## config.mk

```make
export PLATFORM = ihp-sg13g2
export DESIGN_NAME = mem_port_arbiter_flat
export DESIGN_NICKNAME = d
export VERILOG_FILES = /design/src/rtl/mem_port_arbiter_pkg.sv /design/src/rtl/mem_port_arbiter_if.sv /design/src/rtl/mem_port_arbiter_arb_starve_sel.sv /design/src/rtl/mem_port_arbiter.sv /design/src/flat_wrapper.sv
export SDC_FILE = /design/constraint.sdc
export NUM_CORES = 1
export LEC_CHECK = 0
export ABC_CLOCK_PERIOD_IN_PS = 1800
export BUFFER_PORTS_ARGS = -buffer_cell sg13g2_buf_2
export CAP_MARGIN = 10
export CORE_ASPECT_RATIO = 0.5
export CORE_MARGIN = 20
export CORE_UTILIZATION = 45
export DETAILED_ROUTE_END_ITERATION = 8
export GPL_ROUTABILITY_DRIVEN = 0
export PLACE_DENSITY_LB_ADDON = 0.12
export SYNTH_ARGS = -nofsm -noshare
export SYNTH_HDL_FRONTEND = slang
export SYNTH_SLANG_ARGS = --single-unit
```

## constraint.sdc

```tcl
create_clock -name clk -period 1.8 [get_ports clk]
set_input_delay 0.36 -clock clk [delete_from_list [all_inputs] [get_ports clk]]
set_output_delay 0.36 -clock clk [all_outputs]
set_load 0.02 [all_outputs]
```

## src/rtl/mem_port_arbiter_pkg.sv

```systemverilog
// mem_port_arbiter_pkg: shared types and default widths for the memory port arbiter
package mem_arb_pkg;
    localparam int ADDR_W_DEF       = 32;
    localparam int DATA_W_DEF       = 32;
    localparam int STARVE_LIMIT_DEF = 4;
    typedef enum logic [1:0] {IDLE, REQ, RESP} state_e;
    typedef enum logic {OWN_IF, OWN_DM} owner_e;
endpackage

```

## src/rtl/mem_port_arbiter_if.sv

```systemverilog
// mem_port_arbiter_if: external single-port memory bus between arbiter and memory
interface mem_port_arbiter_if
    import mem_arb_pkg::*;
#(
    parameter int ADDR_W = ADDR_W_DEF,
    parameter int DATA_W = DATA_W_DEF
);
    logic                mem_req;
    logic                mem_we;
    logic [ADDR_W-1:0]   mem_addr;
    logic [DATA_W-1:0]   mem_wdata;
    logic [DATA_W/8-1:0] mem_be;
    logic                mem_gnt;
    logic                mem_rvalid;
    logic [DATA_W-1:0]   mem_rdata;
    modport master (
        output mem_req, mem_we, mem_addr, mem_wdata, mem_be,
        input  mem_gnt, mem_rvalid, mem_rdata
    );
    modport slave (
        input  mem_req, mem_we, mem_addr, mem_wdata, mem_be,
        output mem_gnt, mem_rvalid, mem_rdata
    );
endinterface

```

## src/rtl/mem_port_arbiter_arb_starve_sel.sv

```systemverilog
// arb_starve_sel: data-first owner selection with a streak limit that forces fetch through
module arb_starve_sel
    import mem_arb_pkg::*;
#(
    parameter int STARVE_LIMIT = STARVE_LIMIT_DEF
) (
    input  logic   clk,
    input  logic   rst_n,
    input  logic   if_req_i,
    input  logic   dm_req_i,
    input  logic   take_i,
    output owner_e owner_o
);
    localparam int SW = $clog2(STARVE_LIMIT + 1);
    localparam logic [SW-1:0] LIMIT = SW'(STARVE_LIMIT);
    logic [SW-1:0] streak_q, streak_d;
    assign owner_o = (dm_req_i && !(if_req_i && streak_q == LIMIT)) ? OWN_DM : OWN_IF;
    // streak grows only while data wins over a waiting fetch, saturating at the limit
    always_comb begin
        streak_d = (owner_o == OWN_DM && if_req_i) ? ((streak_q == LIMIT) ? streak_q : streak_q + 1'b1) : '0;
    end
    // streak is committed only on the cycle a grant leaves IDLE
    always_ff @(posedge clk or negedge rst_n) begin
        if (!rst_n) streak_q <= '0;
        else if (take_i) streak_q <= streak_d;
    end
endmodule

```

## src/rtl/mem_port_arbiter.sv

```systemverilog
// mem_port_arbiter: shares one memory port between instruction fetch and load/store
module mem_port_arbiter
    import mem_arb_pkg::*;
#(
    parameter int ADDR_W       = ADDR_W_DEF,
    parameter int DATA_W       = DATA_W_DEF,
    parameter int STARVE_LIMIT = STARVE_LIMIT_DEF
) (
    input  logic                clk,
    input  logic                rst_n,
    input  logic                if_req,
    input  logic [ADDR_W-1:0]   if_addr,
    output logic [DATA_W-1:0]   if_rdata,
    output logic                if_valid,
    output logic                if_stall,
    input  logic                dm_read,
    input  logic                dm_write,
    input  logic [ADDR_W-1:0]   dm_addr,
    input  logic [DATA_W-1:0]   dm_wdata,
    input  logic [DATA_W/8-1:0] dm_be,
    output logic [DATA_W-1:0]   dm_rdata,
    output logic                dm_valid,
    output logic                dm_stall,
    mem_port_arbiter_if.master  mem
);
    state_e              state_q;
    owner_e              owner_q, owner_sel;
    logic                mem_req_q, mem_we_q;
    logic [ADDR_W-1:0]   mem_addr_q;
    logic [DATA_W-1:0]   mem_wdata_q;
    logic [DATA_W/8-1:0] mem_be_q;
    logic                dm_req, take, is_dm, done;
    assign dm_req = dm_read | dm_write;
    assign take   = (state_q == IDLE) && (if_req || dm_req);
    assign is_dm  = owner_sel == OWN_DM;
    arb_starve_sel #(.STARVE_LIMIT(STARVE_LIMIT)) u_sel (
        .clk      (clk),
        .rst_n    (rst_n),
        .if_req_i (if_req),
        .dm_req_i (dm_req),
        .take_i   (take),
        .owner_o  (owner_sel)
    );
    // transaction FSM; the winner's fields are frozen into mem_* on leaving IDLE
    always_ff @(posedge clk or negedge rst_n) begin
        if (!rst_n) begin
            state_q     <= IDLE;
            owner_q     <= OWN_IF;
            mem_req_q   <= 1'b0;
            mem_we_q    <= 1'b0;
            mem_addr_q  <= '0;
            mem_wdata_q <= '0;
            mem_be_q    <= '0;
        end else begin
            case (state_q)
                IDLE: if (take) begin
                    state_q     <= REQ;
                    owner_q     <= owner_sel;
                    mem_req_q   <= 1'b1;
                    mem_we_q    <= is_dm && dm_write;
                    mem_addr_q  <= is_dm ? dm_addr : if_addr;
                    mem_wdata_q <= is_dm ? dm_wdata : '0;
                    mem_be_q    <= (is_dm && dm_write) ? dm_be : '1;
                end
                REQ: if (mem.mem_gnt) begin
                    state_q   <= RESP;
                    mem_req_q <= 1'b0;
                end
                RESP: if (mem.mem_rvalid) state_q <= IDLE;
                default: state_q <= IDLE;
            endcase
        end
    end
    assign done          = (state_q == RESP) && mem.mem_rvalid;
    assign if_valid      = done && owner_q == OWN_IF;
    assign dm_valid      = done && owner_q == OWN_DM;
    assign if_rdata      = mem.mem_rdata;
    assign dm_rdata      = mem.mem_rdata;
    assign if_stall      = if_req && !if_valid;
    assign dm_stall      = dm_req && !dm_valid;
    assign mem.mem_req   = mem_req_q;
    assign mem.mem_we    = mem_we_q;
    assign mem.mem_addr  = mem_addr_q;
    assign mem.mem_wdata = mem_wdata_q;
    assign mem.mem_be    = mem_be_q;
endmodule

```

## src/flat_wrapper.sv

```systemverilog
// flat-port wrapper written by rule: the top's interface ports become plain ports
module mem_port_arbiter_flat import mem_arb_pkg::*;
#(
    parameter int ADDR_W       = ADDR_W_DEF,
    parameter int DATA_W       = DATA_W_DEF,
    parameter int STARVE_LIMIT = STARVE_LIMIT_DEF
)
  (clk, rst_n, if_req, if_addr, if_rdata, if_valid, if_stall, dm_read, dm_write, dm_addr, dm_wdata, dm_be, dm_rdata, dm_valid, dm_stall, mem_mem_req, mem_mem_we, mem_mem_addr, mem_mem_wdata, mem_mem_be, mem_mem_gnt, mem_mem_rvalid, mem_mem_rdata);
  mem_port_arbiter_if #(.ADDR_W(ADDR_W), .DATA_W(DATA_W)) mem_i ();
  input  logic clk;
  input  logic rst_n;
  input  logic if_req;
  input  logic [ADDR_W-1:0] if_addr;
  output logic [DATA_W-1:0] if_rdata;
  output logic if_valid;
  output logic if_stall;
  input  logic dm_read;
  input  logic dm_write;
  input  logic [ADDR_W-1:0] dm_addr;
  input  logic [DATA_W-1:0] dm_wdata;
  input  logic [DATA_W/8-1:0] dm_be;
  output logic [DATA_W-1:0] dm_rdata;
  output logic dm_valid;
  output logic dm_stall;
  output wire logic [$bits(mem_i.mem_req)-1:0] mem_mem_req;
  output wire logic [$bits(mem_i.mem_we)-1:0] mem_mem_we;
  output wire logic [$bits(mem_i.mem_addr)-1:0] mem_mem_addr;
  output wire logic [$bits(mem_i.mem_wdata)-1:0] mem_mem_wdata;
  output wire logic [$bits(mem_i.mem_be)-1:0] mem_mem_be;
  input wire logic [$bits(mem_i.mem_gnt)-1:0] mem_mem_gnt;
  input wire logic [$bits(mem_i.mem_rvalid)-1:0] mem_mem_rvalid;
  input wire logic [$bits(mem_i.mem_rdata)-1:0] mem_mem_rdata;
  assign mem_mem_req = mem_i.mem_req;
  assign mem_mem_we = mem_i.mem_we;
  assign mem_mem_addr = mem_i.mem_addr;
  assign mem_mem_wdata = mem_i.mem_wdata;
  assign mem_mem_be = mem_i.mem_be;
  assign mem_i.mem_gnt = mem_mem_gnt;
  assign mem_i.mem_rvalid = mem_mem_rvalid;
  assign mem_i.mem_rdata = mem_mem_rdata;
  mem_port_arbiter #(.ADDR_W(ADDR_W), .DATA_W(DATA_W), .STARVE_LIMIT(STARVE_LIMIT)) u_core (.clk(clk), .rst_n(rst_n), .if_req(if_req), .if_addr(if_addr), .if_rdata(if_rdata), .if_valid(if_valid), .if_stall(if_stall), .dm_read(dm_read), .dm_write(dm_write), .dm_addr(dm_addr), .dm_wdata(dm_wdata), .dm_be(dm_be), .dm_rdata(dm_rdata), .dm_valid(dm_valid), .dm_stall(dm_stall), .mem(mem_i));
endmodule
```

==> results of run 1 <==
-- Yosys cell counts --
cell / instances
o21ai_1: 5
nor2_1: 4
a22oi_1: 69
nand3b_1: 1
nor2b_1: 3
buf_4: 6
buf_8: 11
buf_2: 2
buf_16: 4
buf_1: 64
a221oi_1: 1
or2_1: 2
nand2b_1: 34
a21o_1: 3
a21oi_1: 34
a21oi_2: 1
inv_1: 75
dfrbpq_1: 76
nor3_1: 2
nor2b_2: 2
nand2_1: 10
-- flip-flops by register name, summed over array words and instances, names as in the netlist --
| name | count |
|---|---|
| u_core.mem.mem_wdata | 32 |
| u_core.mem.mem_addr | 32 |
| u_core.mem.mem_be | 4 |
| u_core.u_sel.streak_q | 3 |
| u_core.state_q | 2 |
| u_core.mem.mem_we | 1 |
| u_core.owner_q | 1 |
| u_core.mem.mem_req | 1 |
-- power by group --
| group | switching, mW | internal [mW] |
|---|---|---|
| sequential | 0.271 | 3.39 |
| clock | 0.549 | 1.33 |
| combinational | 1.37 | 0.940 |
| total | 2.19 | 5.67 |
-- placed cells by master, fill, tap and decap left out, types with 3 or more instances in the layout --
cell	count
buf_2	184
inv_1	79
dfrbpq_1	76
a22oi_1	69
buf_1	53
a21oi_1	34
nand2b_1	34
buf_16	16
nand2_1	10
o21ai_1	5
nor2_1	4
nor2b_1	3
a21o_1	3
-- final cells by class --
class                   instances  area (sq um)
clock buffers                  17           749
clock inverters                 4          21.8
fillers                       772          5810
inverters                      75           408
multi-input cells             171          1680
flip-flops and latches         76          3720
repair buffers                237          2050
-- layer usage --
metal	GRT usage, %	part of all wire (%)
Metal3	11.2	39
Metal4	0.302	1.9
Metal2	20.9	59
Metal5	0	0
-- kinds of logic after synthesis --
kind of cell	Yosys count
and+or+nand+nor	58
buffers and inverters	162
DFF	76
AOI/OAI and AO/OA	113
-- how the worst max path moves through the flow --
| stage | endpoint | cells after the start | slack, ns |
|---|---|---|---|
| global route | u_core.mem.mem_addr[3] | 7 | 0.40 |
| finish | dm_stall | 4 | 0.53 |
| global placement | u_core.mem.mem_addr[21] | 8 | 0.36 |
| CTS | dm_stall | 4 | 0.50 |
| floorplan | dm_stall | 3 | 0.58 |
| detailed placement | u_core.mem.mem_addr[22] | 8 | 0.33 |
-- metrics by stage --
stage                     hold WS (ns)  area, sq um  cells
final                            0.217         8640    580
after global routing             0.179         8640    580
after CTS                        0.198         8640    580
after detailed placement         0.289         7870    559
after global placement           0.283         7870    559
after floorplan                  0.283         6830    409
-- worst max-delay path: cells and delay by family, from the launching register on --
family | cells | cell delay (ns)
simple gates | 3 | 0.28
buf+inv | 1 | 0.10
flops | 1 | 0.22
==> impl_metrics.toml, run 1 <==
[sta]
setup_violations = 0
relSlewSlack_pct = 90.1
grt_setup_unrepaired = "no"
setup_ws_ns = 0.534
clock.fmax_mhz = 790
skew_ns = 0.00775
min_period_over_period_pct = 70.3
tightest_slew_ns = 0.249
period_needed_ns = 1.27
fin_tns_setup_ns = 0
fanout_violations = 1
finalMaxSlewViolations = 0
hold_violations = 0

[drt]
postRouteAntennaNets = 0
vias_per_cell = 5.36
drt-total-wl_microns = 16000
wl_per_cell_microns = 27.7
vias = 3106
metal3_length_microns = 6290
remaining_drc_errors = 0
drtIter0Drc = 140
wl_metal4_microns = 312
firstDrtPassIters = 4
wl_metal2_microns = 9430

[status]
status = "finished, violations left"
violations = "max-fanout violations"

[cts]
post-cts-setup-buffers = 0
hold_buffers = 0
cts_buffers = 17
insertion_delay_ns = 0.29
cts_root_buf = "buf_8"
clock_sinks = 76
htree_levels = 4
cts-resized-gates = 0
clk_pin_slew_ns = 0.03
cts_buffer_depth = 2
cts_tree = "done"

[critical_path]
required_ns = 1.44
slowest_delay_ns = 0.22
end_kind = "output pin"
r2r-end = "u_core.mem.mem_wdata[8]"
path_cells = "nand2_1 > nor3_1 > nor2_1 > buf_2"
crit_arrival_ns = 0.91
r2r.worst_path.cells = 7
r2r_start = "u_core.state_q[0]"
r2r_slack_ns = 0.63
crit_start = "u_core.state_q[1]"
cp-start-kind = "register"
slowest_stage = "dfrbpq_1"
critical_path_class = "reg -> out"
critical_path_peak_fanout = 6

[global_routing]
grt_use_total_pct = 7.78
grt_pass1_vias = 3236
overflow = 0
grt_first_pass_wirelength_microns = 23300
antenna_found_initial = 0
grt_max_degree = 17

[pwr]
p_per_area_mw_per_mm2 = 910
peakVddDrop_v = 0.0162
p_leak_nw = 428
finalPower_mw = 7.86

[synthesis]
synth_area_leaders = "dfrbpq_1 (55%), a22oi_1 (11%), buf_1 (6.8%)"
ys_seq_area_share_pct = 54.6
synth_comb_area_leader = "buffers and inverters"
synthMuxAreaShare_pct = 0
synth_cell_type_count = 21
synthXorXnorAreaFrac_pct = 0
ys_ff_latch = 76
avgSynthCellArea_sq_um = 16.7
synth_top_area_cell = "dfrbpq_1"
synth-warning-count = 1
yosys.area_share.simple_pct = 7.50
synthesis.instances = 409
syn_area_sq_mm = 0.00683
synth_compound_area_share_pct = 17.1
synth_top_area_share_pct = 54.6
syn_nets = 548

[finish]
area_growth_pct = 26.6
layout.nets = 717
num_antenna_cells = 0
drive_gt1_share_pct = 35.2
utilization_pct = 59.8

[worst_hold_path]
min_to = "u_core.state_q[1]"
min_from = "mem_mem_rvalid"
min_path_cells = 2
hold_class = "in -> reg"

[floorplanning]
tapcell.inserted = 0
boundaryPins = 277
die_w_microns = 214
fp-row-count = 22
coreArea_sq_mm = 0.0144
die_h_microns = 127
die-area_sq_mm = 0.0272
initial_core_util_pct = 47.2

[placement]
dp_hpwl_microns = 13400
place_ws_ns = 0.330
port_buffers = 180

[flow_run]
drv_cap = 0
Note: power is estimated with default switching activity, not from simulation.
==> run 2: changes to the inputs <==
--- a/config.mk
+++ b/config.mk
@@ -5,12 +5,13 @@
 export SDC_FILE = /design/constraint.sdc
 export NUM_CORES = 1
 export LEC_CHECK = 0
-export ABC_CLOCK_PERIOD_IN_PS = 1800
+export ABC_AREA = 1
+export ABC_CLOCK_PERIOD_IN_PS = 1100
 export BUFFER_PORTS_ARGS = -buffer_cell sg13g2_buf_2
 export CAP_MARGIN = 10
 export CORE_ASPECT_RATIO = 0.5
 export CORE_MARGIN = 20
-export CORE_UTILIZATION = 45
+export CORE_UTILIZATION = 41
 export DETAILED_ROUTE_END_ITERATION = 8
 export GPL_ROUTABILITY_DRIVEN = 0
 export PLACE_DENSITY_LB_ADDON = 0.12
==> constraint.sdc (replaced) <==
create_clock -name clk -period 1.1 [get_ports clk]
set_input_delay 0.22 -clock clk [delete_from_list [all_inputs] [get_ports clk]]
set_output_delay 0.22 -clock clk [all_outputs]
set_load 0.02 [all_outputs]
==> run 2 against run 1 <==
  * The run ends with max-fanout violations, negative setup slack unresolved
  * Sequential share of layout area fell by 4.9 points
  * Area after synthesis up 5.6%
  * Largest cell class unchanged
  * Clock skew is 0.0029 ns lower
  * Cell count increased by 26%
  * Critical path type unchanged
  * Combinational power up 82%
  * Global-route usage is 0.42 points lower
  * Sequential cell count unchanged
  * Wire length rose by 6.1%
  * First-iteration DRC count fell by 20%
  * Critical endpoint unchanged
  * Highest routed layer is now Metal5
==> impl_metrics.toml, run 2 <==
[floorplanning]
initial_core_util_pct = 42.4
boundaryPins = 277
tapcell.inserted = 0
die-area_sq_mm = 0.0304
die_h_microns = 134
coreArea_sq_mm = 0.0170
die_w_microns = 227
fp-row-count = 24

[cts]
cts_buffers = 17
insertion_delay_ns = 0.29
cts_buffer_depth = 2
cts_tree = "done"
clock_sinks = 76
hold_buffers = 0
clk_pin_slew_ns = 0.03
htree_levels = 4
cts_root_buf = "buf_8"

[synthesis]
synth.most_common_cell = "nand2_1"
syn_nets = 685
synth_top_area_share_pct = 51.7
ys_ff_latch = 76
ys_seq_area_share_pct = 51.7
synth_common_cells = "nand2_1 (136), inv_1 (115), buf_1 (78)"
synth_top_area_cell = "dfrbpq_1"
synthesis.instances = 546
synth_cell_type_count = 20
synth_area_leaders = "dfrbpq_1 (52%), nand2_1 (14%), inv_1 (8.7%)"
synth-warning-count = 1
avgSynthCellArea_sq_um = 13.2
syn_area_sq_mm = 0.00721
synth_top_flop_cell = "dfrbpq_1"

[sta]
min_period_over_period_pct = 104
hold_violations = 0
relSlewSlack_pct = 90.8
setup_violations = 3
finalMaxSlewViolations = 0
tightest_slew_ns = 0.232
grt_setup_unrepaired = "yes"
setup_ws_ns = -0.0401
clock.fmax_mhz = 877
period_needed_ns = 1.14
skew_ns = 0.00489
fin_tns_setup_ns = -0.0751
fanout_violations = 1

[finish]
final_cell_mix = "buf_2 (193), nand2_1 (135), inv_1 (118)"
fillers = 987
layout.nets = 869
final_common_cell = "buf_2"
fin_area_sq_mm = 0.00974
drive_gt1_share_pct = 32.5
seq_area_sq_mm = 0.00372
stdcell_count = 732
multi_input_area_sq_mm = 0.00220
area_growth_pct = 35.1
num_antenna_cells = 0

[status]
violations = "max-fanout violations, negative setup slack"
status = "finished, violations left"

[drt]
vias = 3629
firstDrtPassIters = 4
wl_per_cell_microns = 23.2
drt-total-wl_microns = 17000
vias_per_cell = 4.96
metal3_length_microns = 7220
wl_metal2_microns = 9550
remaining_drc_errors = 0
postRouteAntennaNets = 0
highest_layer = "Metal5"
drtIter0Drc = 112
wl_metal4_microns = 244

[global_routing]
grt_pass1_vias = 3802
antenna_found_initial = 0
overflow = 0
grt_use_total_pct = 7.36
grt_max_degree = 17
grt_first_pass_wirelength_microns = 25300

[critical_path]
critical_path_peak_fanout = 2
cp-start-kind = "register"
end_kind = "output pin"
critical_path_class = "reg -> out"
crit_arrival_ns = 0.92
required_ns = 0.88
r2r.worst_path.cells = 7

[placement]
place_ws_ns = -0.0261
dp_hpwl_microns = 14100
dp.cells = 708
dpl_cell_area_sq_mm = 0.00891
port_buffers = 180

[pwr]
p_leak_nw = 515
finalPower_mw = 13.2
p_per_area_mw_per_mm2 = 1350
peakVddDrop_v = 0.0202

[worst_hold_path]
min_path_cells = 3
hold_class = "in -> reg"

[flow_run]
drv_cap = 0
[run 2: changes by cell type after synthesis, sizes merged, moves of 33 or more]
cell    delta
inv       +41
a22oi     -65
nand2    +129
nand3     +68
nand2b    -33
a21oi     -35
[run 2: cell type report]
type	count	area share, %
Clock buffer	17	7.70
Clock inverter	4	0.224
Inverter	116	6.52
Multi-Input combinational cell	266	22.6
Sequential cell	76	38.2
Timing Repair Buffer	253	24.7
[run 2: final timing paths]
check                                        startpoint                  endpoint  slack (ns)
worst max register to register        u_core.state_q[0]   u_core.mem.mem_wdata[2]        0.08
min in group asynchronous                         rst_n         u_core.state_q[0]        0.28
worst min register to register  u_core.mem.mem_addr[10]   u_core.mem.mem_addr[10]        0.29
worst min-delay path                       dm_wdata[11]  u_core.mem.mem_wdata[11]        0.09
worst max-delay path                  u_core.state_q[1]                  dm_stall       -0.04
max in group asynchronous                         rst_n  u_core.mem.mem_wdata[13]        0.59
[run 2: stage by stage]
stage / utilization [%] / hold WS [ns]
floorplan: - / 0.298
global placement: 52.4 / 0.283
detailed placement: 52.4 / 0.283
CTS: 57.2 / 0.0713
global route: 57.3 / 0.0739
finish: 57.3 / 0.0910
[run 2: what timing repair did]
item / CTS / global route
setup buffers: 2 / 1
gates cloned: 0 / 0
pin swaps: 1 / 0
endpoints found under the setup margin: 4 / 35
resized for setup: 5 / 4
[run 2: worst max-delay path: stages, from the launching register on]
cell,delay (ns)
dfrbpq_1,0.18
buf_2,0.08
inv_2,0.03
nor3_2,0.07
and2_2,0.13
nor2_1,0.04
buf_2,0.10
[run 2: cells by family (layout without fill, tap and decap cells)]
family                 after synthesis  count (layout)  synth area share (%)
AND/OR/NAND/NOR                    225             225                  24.8
buffers and inverters              204             390                  18.1
flip-flops                          76              76                  51.7
AO/OA/AOI/OAI                       40              40                  5.29
XOR/XNOR                             1               1                 0.201
[run 2: power breakdown]
group          internal, mW  switching [mW]
clock network          2.18           0.910
logic                  1.81            2.39
registers              5.51           0.390
[run 2: per-layer routing]
| layer | vias up | global-route usage, % |
|---|---|---|
| Metal5 | - | 0 |
| Metal4 | 2 | 0.238 |
| Metal3 | 59 | 11.6 |
| Metal1 | 2011 | - |
| Metal2 | 1557 | 18.5 |
==> run 3: changes to the inputs <==
--- a/config.mk
+++ b/config.mk
@@ -11,10 +11,11 @@
 export CAP_MARGIN = 10
 export CORE_ASPECT_RATIO = 0.5
 export CORE_MARGIN = 20
-export CORE_UTILIZATION = 41
+export CORE_UTILIZATION = 43
 export DETAILED_ROUTE_END_ITERATION = 8
 export GPL_ROUTABILITY_DRIVEN = 0
 export PLACE_DENSITY_LB_ADDON = 0.12
 export SYNTH_ARGS = -nofsm -noshare
 export SYNTH_HDL_FRONTEND = slang
+export SYNTH_HIERARCHICAL = 1
 export SYNTH_SLANG_ARGS = --single-unit
==> run 3 against run 2 <==
  * The run still ends with max-fanout violations, negative setup slack unresolved
  * Non-clock buffer count increased by 17
  * Synthesized cell count up 9.5%
  * Core utilization grew 2.2 points
  * Global-route usage rose by 0.55 points
  * Critical path type unchanged
==> impl_metrics.toml, run 3 <==
[status]
status = "finished, violations left"
violations = "max-fanout violations, negative setup slack"

[worst_hold_path]
min_from = "mem_mem_gnt"
min_to = "u_core/state_q[0]"
hold_class = "in -> reg"
min_path_cells = 4

[global_routing]
grt_first_pass_wirelength_microns = 29600
grt_pass1_vias = 4292
overflow = 0
antenna_found_initial = 0
grt_use_total_pct = 7.92
grt_max_degree = 17

[sta]
tightest_slew_ns = 0.267
hold_violations = 0
clock.fmax_mhz = 893
relSlewSlack_pct = 89.4
finalMaxSlewViolations = 0
period_needed_ns = 1.12
grt_setup_unrepaired = "yes"
min_period_over_period_pct = 102
skew_ns = 0.00687
setup_ws_ns = -0.0198
fanout_violations = 1
whs_ns = 0.160
setup_violations = 2

[synthesis]
synth_top_flop_cell = "dfrbpq_1"
syn_area_sq_mm = 0.00834
synthesis.instances = 598
synth_cell_type_count = 20
ys_ff_latch = 76
synth_common_cells = "nand2_1 (172), nand2_2 (105), buf_1 (79)"
synth_top_area_share_pct = 44.6
synth_top_area_cell = "dfrbpq_1"
synth_area_leaders = "dfrbpq_1 (45%), nand2_1 (15%), nand2_2 (14%)"
ys_seq_area_share_pct = 44.6
avgSynthCellArea_sq_um = 14.0
synth.most_common_cell = "nand2_1"
synth-warning-count = 5
syn_nets = 737

[floorplanning]
initial_core_util_pct = 44.9
boundaryPins = 277
die-area_sq_mm = 0.0328
tapcell.inserted = 0
die_h_microns = 139
fp-row-count = 25
coreArea_sq_mm = 0.0186
die_w_microns = 237

[critical_path]
crit_family = "buffers and inverters"
worst-path-buf-inv = 3
end_kind = "output pin"
required_ns = 0.88
crit_arrival_ns = 0.90
path_cells = "inv_2 > nor3_2 > buf_2 > and2_1 > buf_8"
r2r.worst_path.cells = 8
slowest_delay_ns = 0.19
slowest_stage = "dfrbpq_2"
r2r-end = "u_core/u_sel/streak_q[2]"
cp-start-kind = "register"
r2r_start = "u_core/state_q[0]"
r2r_slack_ns = 0.06
critical_path_class = "reg -> out"
critical_path_peak_fanout = 4

[pwr]
peakVddDrop_v = 0.0323
p_per_area_mw_per_mm2 = 1310
p_leak_nw = 560

[finish]
seq_area_sq_mm = 0.00373
stdcell_count = 790
final_cell_mix = "buf_2 (194), nand2_1 (172), nand2_2 (105)"
multi_input_area_sq_mm = 0.00330
final_common_cell = "buf_2"
num_antenna_cells = 0
fillers = 1030
layout.nets = 927
drive_gt1_share_pct = 46.7
area_growth_pct = 32.7

[cts]
clock_sinks = 76
hold_buffers = 0
htree_levels = 4
insertion_delay_ns = 0.29
cts_buffer_depth = 2
cts_root_buf = "buf_8"
cts_buffers = 17
clk_pin_slew_ns = 0.03
cts_tree = "done"

[placement]
place_ws_ns = -0.0686
dp.cells = 765
port_buffers = 180
dp_hpwl_microns = 16300

[drt]
firstDrtPassIters = 4
drtIter0Drc = 228
vias = 4022
postRouteAntennaNets = 0
remaining_drc_errors = 0
drt-total-wl_microns = 19700
wl_per_cell_microns = 25.0
vias_per_cell = 5.09

[flow_run]
drv_cap = 0
==> run 3: cell types whose count changed after synthesis, moves of 9 or more <==
cell	change
nor2_1	-9
nand2_2	+102
nand3_1	+9
nand2_1	+36
inv_1	-67
o21ai_1	-32
==> run 3: cell families (layout without fill, tap and decap cells) <==
logic type,count (synthesis),count (layout),synth area share [%]
flops,76,76,44.6
xor+xnor,2,2,0.348
simple gates,366,366,38.4
buf+inv,149,341,16.1
compound gates,5,5,0.544
==> run 3: worst max-delay path by stage <==
stage | cells after the start | slack (ns) | startpoint | endpoint
floorplan | 11 | 0.05 | if_req | u_core/u_sel/streak_q[2]
global placement | 12 | -0.04 | if_req | u_core/mem.mem_wdata[2]
detailed placement | 12 | -0.07 | if_req | u_core/mem.mem_wdata[2]
CTS | 5 | -0.02 | u_core/state_q[1] | if_valid
global route | 5 | -0.08 | u_core/state_q[1] | dm_valid
finish | 5 | -0.02 | u_core/state_q[1] | dm_valid
==> run 3: per-stage QoR <==
step           setup TNS [ns]  utilization [%]  power, mW  area (sq um)
2_1_floorplan               0                -       9.50          8340
3_3_place_gp           -0.856             54.5       11.3         10100
3_5_place_dp            -1.89             54.5       11.4         10100
4_1_cts               -0.0357             59.0       14.6         11000
5_1_grt                -0.298             59.6       15.3         11100
6_report              -0.0325             59.6       14.5         11100
==> run 3: cell type report <==
| cell class | instances | share of cell area (%) |
|---|---|---|
| sequential | 76 | 33.7 |
| timing repair buffer | 270 | 27.0 |
| clock buffer | 17 | 6.77 |
| clock inverter | 4 | 0.197 |
| inverter | 50 | 2.54 |
| multi-input combinational | 373 | 29.8 |
==> run 3: per-layer routing <==
metal   global-route usage (%)  wire [microns]
Metal2                    20.2           11100
Metal3                    12.0            8120
Metal4                   0.371             474
Metal5                       0               2
==> run 3: power by group <==
group | internal [mW] | switching [mW]
clock network | 2.18 | 0.914
logic | 2.49 | 2.87
registers | 5.52 | 0.516
total | 10.2 | 4.30
==> run 3: repair_timing <==
action	in CTS	in global routing
setup endpoints to repair	4	58
pin swaps	1	2
gates resized for setup	9	14
setup buffers	2	2
==> run 3: worst min-delay path, cell delays in order <==
cell and delay (ns):
buf_2 0.05, inv_1 0.04, nand3_1 0.05, nand2_1 0.04
